==> config.mk <==
export PLATFORM = asap7
export DESIGN_NAME = ex_vector_sequencer_flat
export DESIGN_NICKNAME = d
export VERILOG_FILES = /design/src/rtl/ex_vector_sequencer_pkg.sv /design/src/rtl/ex_vector_sequencer_if.sv /design/src/rtl/ex_vector_sequencer_lane_alu.sv /design/src/rtl/ex_vector_sequencer.sv /design/src/flat_wrapper.sv
export SDC_FILE = /design/constraint.sdc
export NUM_CORES = 2
export LEC_CHECK = 0
export ABC_AREA = 1
export BUFFER_PORTS_ARGS = -buffer_cell BUFx2_ASAP7_75t_R
export CORE_AREA = 1.2 1.2 66 66.2
export CORNER = BC
export CTS_BUF_LIST = BUFx8_ASAP7_75t_R BUFx16f_ASAP7_75t_R
export DETAILED_ROUTE_END_ITERATION = 10
export DIE_AREA = 0 0 67.2 67.4
export GPL_TIMING_DRIVEN = 1
export PLACE_DENSITY_LB_ADDON = 0.12
export SETUP_SLACK_MARGIN = 40.0
export SYNTH_ARGS = -nofsm -noshare
export SYNTH_HDL_FRONTEND = slang
export SYNTH_HIERARCHICAL = 1
export SYNTH_MINIMUM_KEEP_SIZE = 0
export SYNTH_SLANG_ARGS = --single-unit
==> constraint.sdc <==
# times in ps, capacitances in fF
create_clock -name clk -period 1100 [get_ports clk]
set_input_delay 220 -clock clk [delete_from_list [all_inputs] [get_ports clk]]
set_output_delay 220 -clock clk [all_outputs]
set_load 5 [all_outputs]
==> src/rtl/ex_vector_sequencer_pkg.sv <==
`default_nettype none
// ============================================================================
// Package     : vec_pkg
// Description : Shared types for the vector execute path. The operation-type
//               and ALU-operation enums are also consumed by the decoder and
//               by the ID/EX pipeline register users.
// Revision    : 1.0 - initial release
// ============================================================================
package vec_pkg;

  // Operation class carried in ID/EX.
  typedef enum logic [1:0] {
    SCALAR = 2'b00,
    VV     = 2'b01,
    VS     = 2'b10,
    RSVD   = 2'b11
  } op_type_t;

  // Lane ALU function.
  typedef enum logic [1:0] {
    ADD = 2'b00,
    SUB = 2'b01,
    AND = 2'b10,
    OR  = 2'b11
  } alu_op_t;

  // Sequencer control states.
  typedef enum logic [1:0] {
    IDLE = 2'b00,
    BUSY = 2'b01,
    DONE = 2'b10
  } seq_state_t;

  // Only vector-vector and vector-scalar operations are run by the sequencer.
  function automatic logic is_vector_op(input op_type_t t);
    return (t == VV) || (t == VS);
  endfunction

endpackage
`default_nettype wire

==> src/rtl/ex_vector_sequencer_if.sv <==
`default_nettype none
// ============================================================================
// Interface   : ex_vector_sequencer_if
// Description : Bundle between the ID/EX register / hazard logic and the
//               vector execute sequencer.
//   start_i      : ID/EX holds a valid operation
//   flush_i      : synchronous abort
//   OpType_i     : 00 scalar, 01 vector-vector, 10 vector-scalar, 11 reserved
//   ALUControl_i : 00 add, 01 sub, 10 and, 11 or
//   A3_i         : destination register
//   RD1_V_i/RD2_V_i : vector operands, RD2_S_i : scalar operand
//   stall_o      : hold IF/ID and ID/EX
//   busy_o       : sequencer is running beats
//   done_o       : one-cycle result-valid pulse
//   Result_V_o   : result vector, A3_o : its destination register
//   master = pipeline side, slave = sequencer side.
// Revision    : 1.0 - initial release
// ============================================================================
interface ex_vector_sequencer_if #(
  parameter int N = 32,
  parameter int V = 20
);
  logic                start_i;
  logic                flush_i;
  logic [1:0]          OpType_i;
  logic [1:0]          ALUControl_i;
  logic [3:0]          A3_i;
  logic [V-1:0][N-1:0] RD1_V_i;
  logic [V-1:0][N-1:0] RD2_V_i;
  logic [N-1:0]        RD2_S_i;
  logic                stall_o;
  logic                busy_o;
  logic                done_o;
  logic [V-1:0][N-1:0] Result_V_o;
  logic [3:0]          A3_o;

  modport master (
    output start_i, flush_i, OpType_i, ALUControl_i, A3_i,
           RD1_V_i, RD2_V_i, RD2_S_i,
    input  stall_o, busy_o, done_o, Result_V_o, A3_o
  );

  modport slave (
    input  start_i, flush_i, OpType_i, ALUControl_i, A3_i,
           RD1_V_i, RD2_V_i, RD2_S_i,
    output stall_o, busy_o, done_o, Result_V_o, A3_o
  );
endinterface
`default_nettype wire

==> src/rtl/ex_vector_sequencer_lane_alu.sv <==
`default_nettype none
// ============================================================================
// Module      : vec_lane_alu
// Description : Combinational single-lane ALU. add/sub wrap modulo 2^N,
//               and/or are bitwise; no flags are produced.
//   op : ALU function, a/b : N-bit operands, y : N-bit result
// Revision    : 1.0 - initial release
// ============================================================================
module vec_lane_alu
  import vec_pkg::*;
#(
  parameter int N = 32
) (
  input  alu_op_t        op,
  input  logic [N-1:0]   a,
  input  logic [N-1:0]   b,
  output logic [N-1:0]   y
);

  always_comb begin
    y = '0;
    case (op)
      ADD:     y = a + b;
      SUB:     y = a - b;
      AND:     y = a & b;
      OR:      y = a | b;
      default: y = '0;
    endcase
  end

endmodule
`default_nettype wire

==> src/rtl/ex_vector_sequencer.sv <==
`default_nettype none
// ============================================================================
// Module      : ex_vector_sequencer
// Description : Execute-stage vector sequencer. Latches a vector operation
//               from ID/EX, runs LANES lanes per beat for V/LANES beats,
//               stalls the pipeline front while doing so and then pulses
//               done_o with the complete result and its destination.
//   clk   : clock, rising edge
//   rst_n : asynchronous active-low reset
//   bus   : ex_vector_sequencer_if.slave (operation in, stall/result out)
// Revision    : 1.0 - initial release
// ============================================================================
module ex_vector_sequencer
  import vec_pkg::*;
#(
  parameter int N     = 32,
  parameter int V     = 20,
  parameter int LANES = 4
) (
  input  logic                  clk,
  input  logic                  rst_n,
  ex_vector_sequencer_if.slave  bus
);

  localparam int BEATS  = V / LANES;
  localparam int BEAT_W = (BEATS > 1) ? $clog2(BEATS) : 1;
  localparam int LIDX_W = (V > 1) ? $clog2(V) : 1;
  localparam logic [BEAT_W-1:0] LAST_BEAT = BEAT_W'(BEATS - 1);

  if (V % LANES != 0) begin : g_lanes_check
    $error("ex_vector_sequencer: V must be a multiple of LANES");
  end

  seq_state_t          state;
  logic [BEAT_W-1:0]   beat;
  alu_op_t             alu_q;
  op_type_t            op_q;
  logic [3:0]          a3_q;
  logic [V-1:0][N-1:0] rd1_q;
  logic [V-1:0][N-1:0] rd2_q;
  logic [N-1:0]        rs_q;
  logic [V-1:0][N-1:0] result_q;
  logic [3:0]          a3_out_q;
  logic                busy_q;
  logic                done_q;

  op_type_t            op_in;
  logic                accept;
  logic [LIDX_W-1:0]   base;
  logic [LANES-1:0][N-1:0] lane_y;

  assign op_in = op_type_t'(bus.OpType_i);

  // A flush wins over a simultaneous start; start is only looked at when the
  // sequencer is free (IDLE, or DONE for back-to-back issue).
  assign accept = ((state == IDLE) || (state == DONE)) && bus.start_i &&
                  is_vector_op(op_in) && !bus.flush_i;

  // Stall drops during the last beat so ID/EX advances at its end and the
  // next operation is already presented in the DONE cycle.
  assign bus.stall_o = accept || ((state == BUSY) && (beat != LAST_BEAT));

  // First lane handled in the current beat.
  assign base = LIDX_W'(beat) * LIDX_W'(LANES);

  for (genvar j = 0; j < LANES; j++) begin : g_lane
    logic [LIDX_W-1:0] idx;
    logic [N-1:0]      a;
    logic [N-1:0]      b;

    assign idx = base + LIDX_W'(j);
    assign a   = rd1_q[idx];
    assign b   = (op_q == VS) ? rs_q : rd2_q[idx];

    vec_lane_alu #(.N(N)) u_alu (
      .op (alu_q),
      .a  (a),
      .b  (b),
      .y  (lane_y[j])
    );
  end

  always_ff @(posedge clk or negedge rst_n) begin
    if (!rst_n) begin
      state    <= IDLE;
      beat     <= '0;
      alu_q    <= ADD;
      op_q     <= SCALAR;
      a3_q     <= '0;
      rd1_q    <= '0;
      rd2_q    <= '0;
      rs_q     <= '0;
      result_q <= '0;
      a3_out_q <= '0;
      busy_q   <= 1'b0;
      done_q   <= 1'b0;
    end else if (bus.flush_i) begin
      // Abort: results already written stay in place, nothing is signalled.
      state  <= IDLE;
      beat   <= '0;
      busy_q <= 1'b0;
      done_q <= 1'b0;
    end else begin
      case (state)
        IDLE, DONE: begin
          done_q <= 1'b0;
          if (accept) begin
            alu_q  <= alu_op_t'(bus.ALUControl_i);
            op_q   <= op_in;
            a3_q   <= bus.A3_i;
            rd1_q  <= bus.RD1_V_i;
            rd2_q  <= bus.RD2_V_i;
            rs_q   <= bus.RD2_S_i;
            beat   <= '0;
            state  <= BUSY;
            busy_q <= 1'b1;
          end else begin
            state  <= IDLE;
            busy_q <= 1'b0;
          end
        end

        BUSY: begin
          for (int j = 0; j < LANES; j++) begin
            result_q[base + LIDX_W'(j)] <= lane_y[j];
          end
          if (beat == LAST_BEAT) begin
            beat     <= '0;
            state    <= DONE;
            busy_q   <= 1'b0;
            done_q   <= 1'b1;
            a3_out_q <= a3_q;
          end else begin
            beat <= beat + 1'b1;
          end
        end

        default: begin
          state  <= IDLE;
          beat   <= '0;
          busy_q <= 1'b0;
          done_q <= 1'b0;
        end
      endcase
    end
  end

  assign bus.busy_o     = busy_q;
  assign bus.done_o     = done_q;
  assign bus.Result_V_o = result_q;
  assign bus.A3_o       = a3_out_q;

endmodule
`default_nettype wire

==> src/flat_wrapper.sv <==
// flat-port wrapper written by rule: the top's interface ports become plain ports
module ex_vector_sequencer_flat import vec_pkg::*;
#(
  parameter int N     = 32,
  parameter int V     = 20,
  parameter int LANES = 4
)
  (clk, rst_n, bus_start_i, bus_flush_i, bus_OpType_i, bus_ALUControl_i, bus_A3_i, bus_RD1_V_i, bus_RD2_V_i, bus_RD2_S_i, bus_stall_o, bus_busy_o, bus_done_o, bus_Result_V_o, bus_A3_o);
  ex_vector_sequencer_if #(.N(N), .V(V)) bus_i ();
  input  logic clk;
  input  logic rst_n;
  input wire logic [$bits(bus_i.start_i)-1:0] bus_start_i;
  input wire logic [$bits(bus_i.flush_i)-1:0] bus_flush_i;
  input wire logic [$bits(bus_i.OpType_i)-1:0] bus_OpType_i;
  input wire logic [$bits(bus_i.ALUControl_i)-1:0] bus_ALUControl_i;
  input wire logic [$bits(bus_i.A3_i)-1:0] bus_A3_i;
  input wire logic [$bits(bus_i.RD1_V_i)-1:0] bus_RD1_V_i;
  input wire logic [$bits(bus_i.RD2_V_i)-1:0] bus_RD2_V_i;
  input wire logic [$bits(bus_i.RD2_S_i)-1:0] bus_RD2_S_i;
  output wire logic [$bits(bus_i.stall_o)-1:0] bus_stall_o;
  output wire logic [$bits(bus_i.busy_o)-1:0] bus_busy_o;
  output wire logic [$bits(bus_i.done_o)-1:0] bus_done_o;
  output wire logic [$bits(bus_i.Result_V_o)-1:0] bus_Result_V_o;
  output wire logic [$bits(bus_i.A3_o)-1:0] bus_A3_o;
  assign bus_i.start_i = bus_start_i;
  assign bus_i.flush_i = bus_flush_i;
  assign bus_i.OpType_i = bus_OpType_i;
  assign bus_i.ALUControl_i = bus_ALUControl_i;
  assign bus_i.A3_i = bus_A3_i;
  assign bus_i.RD1_V_i = bus_RD1_V_i;
  assign bus_i.RD2_V_i = bus_RD2_V_i;
  assign bus_i.RD2_S_i = bus_RD2_S_i;
  assign bus_stall_o = bus_i.stall_o;
  assign bus_busy_o = bus_i.busy_o;
  assign bus_done_o = bus_i.done_o;
  assign bus_Result_V_o = bus_i.Result_V_o;
  assign bus_A3_o = bus_i.A3_o;
  ex_vector_sequencer #(.N(N), .V(V), .LANES(LANES)) u_core (.clk(clk), .rst_n(rst_n), .bus(bus_i));
endmodule
==> flow_metrics.env <==
export IMPL_status="finished, violations left"
export IMPL_violations="slew limit"
export IMPL_die_h_um=67.4
export IMPL_synth_compound_area_share_pct=23.5
export IMPL_syn_area_um2=1740
export IMPL_crit_required_ps=1179
export IMPL_vdd_drop_max_v=0.00390
export IMPL_cts_hold_buffers_added=0
export IMPL_setup_viol=0
export IMPL_worstMarginPinSlew_ps=373
export IMPL_grt_max_degree=155
export IMPL_h_tree_depth=3
export IMPL_p_per_area_nw_per_um2=8250
export IMPL_design_core_area_um2=4200
export IMPL_cts_tree="done"
export IMPL_dpl_hpwl_um=49700
export IMPL_netlist_cell_type_count=39
export IMPL_port_buffers=1970
export IMPL_cpLargestDelayFamily="simple AND/OR/NAND/NOR gates"
export IMPL_min_period_ps=862
export IMPL_hold_path_class="flop to flop"
export IMPL_drv_slew=178
export IMPL_ant_nets=0
export IMPL_vias_per_cell=7.75
export IMPL_p_int_uw=8040
export IMPL_cts_resized=0
export IMPL_postCtsSetupBuffers=0
export IMPL_synth_seq_area_share_pct=42.8
export IMPL_dr_pass1_iters=5
export IMPL_synth_seq_cells=1969
export IMPL_synthArstFlopShare_pct=100
export IMPL_gp_congestion=0.627
export IMPL_placedCellCount=17300
export IMPL_start_util_pct=41.5
export IMPL_insertion_delay_ps=106
export IMPL_ys_warnings_count=37
export IMPL_cts_buffer_depth=4
export IMPL_syn_to_final_growth_pct=14.2
export IMPL_tns_ps=0
export IMPL_synth_area_per_cell_um2=0.130
export IMPL_cpPeakStageDelay_ps=88
export IMPL_first_global_vias=112000
export IMPL_synth_xor_area_share_pct=1.30
export IMPL_chipWidth_um=67.2
export IMPL_p_seq_share_pct=22.5
export IMPL_wl_per_cell_um=3.57
export IMPL_io_pins=1971
export IMPL_startpoint="u_core/beat[1]$_DFFE_PN0P_"
export IMPL_setup_worst_path_class="flop to flop"
export IMPL_start_kind="flop"
export IMPL_regArea_um2=746
export IMPL_fillerInstances=23400
export IMPL_min_from="u_core/op_q[0]$_DFFE_PN0P_"
export IMPL_design_area_um2=1990
export IMPL_maxCapViolations=0
export IMPL_leakage_uw=0.959
export IMPL_synth_simple_area_share_pct=23.4
export IMPL_synthAdderAreaFrac_pct=0.145
export IMPL_numCtsBuffers=111
export IMPL_layout_worst_path_cycle_share_pct=78.4
export IMPL_slew_headroom_pct=-16.6
export IMPL_drc=0
export IMPL_placed_cell_area_um2=1940
export IMPL_grt_ovfl_total=0
export IMPL_drt_iter0_drc=3896
export IMPL_fin_nets=18000
export IMPL_synth_flop_cell="DFFASRHQNx1"
export IMPL_power_share_combinational_pct=64.9
export IMPL_clk_pin_slew_ps=14
export IMPL_worst_clock_skew_ps=18.8
export IMPL_num_rows=240
export IMPL_cp_common_cell="OAI21x1"
export IMPL_track_usage_pct=15.9
export IMPL_clock_sinks=1969
export IMPL_die_area_um2=4530
export IMPL_fmax_mhz=1160
export IMPL_p_switching_uw=8380
export IMPL_multi_input_comb_area_um2=843
export IMPL_final_layout_size_suffix_gt1_share_pct=20.3
export IMPL_swShare_pct=51.0
export IMPL_vias=136000
export IMPL_cts_root_buffer="BUFx16f"
export IMPL_hold_viol=0
export IMPL_cpMaxStageDelayCell="INVx3"
export IMPL_synthCells=13400
export IMPL_r2r_start="u_core/beat[1]$_DFFE_PN0P_"
export IMPL_mostFrequentLayoutCells="BUFx2, DFFASRHQNx1, TIEHIx1"
export IMPL_wl_um=62600
export IMPL_p_clk_share_pct=12.6
export IMPL_arrival_ps=941
export IMPL_stdcell_count=17500
export IMPL_crit_fanout=42
export IMPL_end_kind="flop"
export IMPL_diodes=0
export IMPL_path_buf_inv=7
export IMPL_synth_comb_area_leader="compound AO/OA/AOI/OAI gates"
export IMPL_rsz0062_at_grt="no"
export IMPL_grt_pass1_wl_um=84200
export IMPL_p_total_uw=16400
-- cell type report --
cell class                 instances  area share [%]
clock buffer                     129            1.95
clock inverter                    67           0.324
inverter                        1972            4.36
multi-input combinational       8559            42.3
sequential                      1969            37.5
tap                              722            1.06
tie                             1969            4.33
timing repair buffer            2126            8.13
-- sequential cells by signal, summed over array words and instances (netlist names), 3 cells and up --
register,cells
u_core/bus.A3_o,4
u_core/rd1_q,640
u_core/beat,3
u_core/rd2_q,640
u_core/a3_q,4
u_core/rs_q,32
u_core/bus.Result_V_o,640
-- path summary, 6_finish.rpt --
check	end	slack, ps	cells after the start
min reg2reg	u_core/op_q[0]$_DFFE_PN0P_	42	1
min	u_core/op_q[0]$_DFFE_PN0P_	42	1
min in group asynchronous	u_core/bus.Result_V_o[334]$_DFFE_PN0P_	120	1
max reg2reg	u_core/bus.Result_V_o[159]$_DFFE_PN0P_	238	27
max	u_core/bus.Result_V_o[159]$_DFFE_PN0P_	238	27
max in group asynchronous	u_core/bus.Result_V_o[441]$_DFFE_PN0P_	672	3
-- kinds of logic (layout without fill, tap and decap cells) --
logic type               after synthesis  count (layout)
flip-flops                          1969            1969
buffers and inverters               2836            4294
AO/OA/AOI/OAI                       3961            3961
AND/OR/NAND/NOR                     4440            4440
other                                  1            1969
adder cells (fa/ha/maj)               17              17
XOR/XNOR                             141             141
-- metrics by stage --
| step | worst slack, ps | util, % | hold WS, ps |
|---|---|---|---|
| 2_1_floorplan | 527 | - | 37.0 |
| 3_3_place_gp | 308 | 46.3 | 40.0 |
| 3_5_place_dp | 304 | 46.3 | 40.8 |
| 4_1_cts | 293 | 47.4 | 41.0 |
| 5_1_grt | 220 | 47.4 | 43.1 |
| 6_report | 238 | 47.4 | 41.6 |
-- routing by layer --
metal / GRT usage (%) / routed length (µm) / part of all wire, %
M2: 38.0 / 23400 / 37
M4: 7.53 / 8830 / 14
M7: 0 / 3 / 0.0048
M5: 4.55 / 3090 / 4.9
M6: 0 / 8 / 0.013
M3: 28.8 / 27300 / 44
-- power by group through the flow --
stage	Sequential, µW	Clock [µW]	Combinational (µW)
3_3_place_gp	3740	0	10500
4_1_cts	3690	2080	10600
5_1_grt	3720	2150	11100
2_1_floorplan	3690	0	8530
3_5_place_dp	3740	0	10600
6_report	3690	2080	10700
-- synth_stat cells (44+ instances only) --
cell,instances,area (µm²)
XNOR2x2,44,7.06
AND3x1,723,63.2
AOI21x1,403,47.0
NAND3x1,75,12.0
AO21x1,1643,144
NAND2x2,56,8.16
INVx1,1957,85.6
NOR3x1,83,13.3
XOR2x2,90,14.4
DFFASRHQNx1,1969,746
AO22x1,277,36.3
AND2x2,81,7.09
BUFx2,726,52.9
OAI21x1,868,101
NAND2x1,1582,138
OA21x2,681,69.5
BUFx3,86,7.52
NOR2x2,63,9.19
NOR2x1,1742,152
No activity file was read; power rests on OpenSTA's default activity.
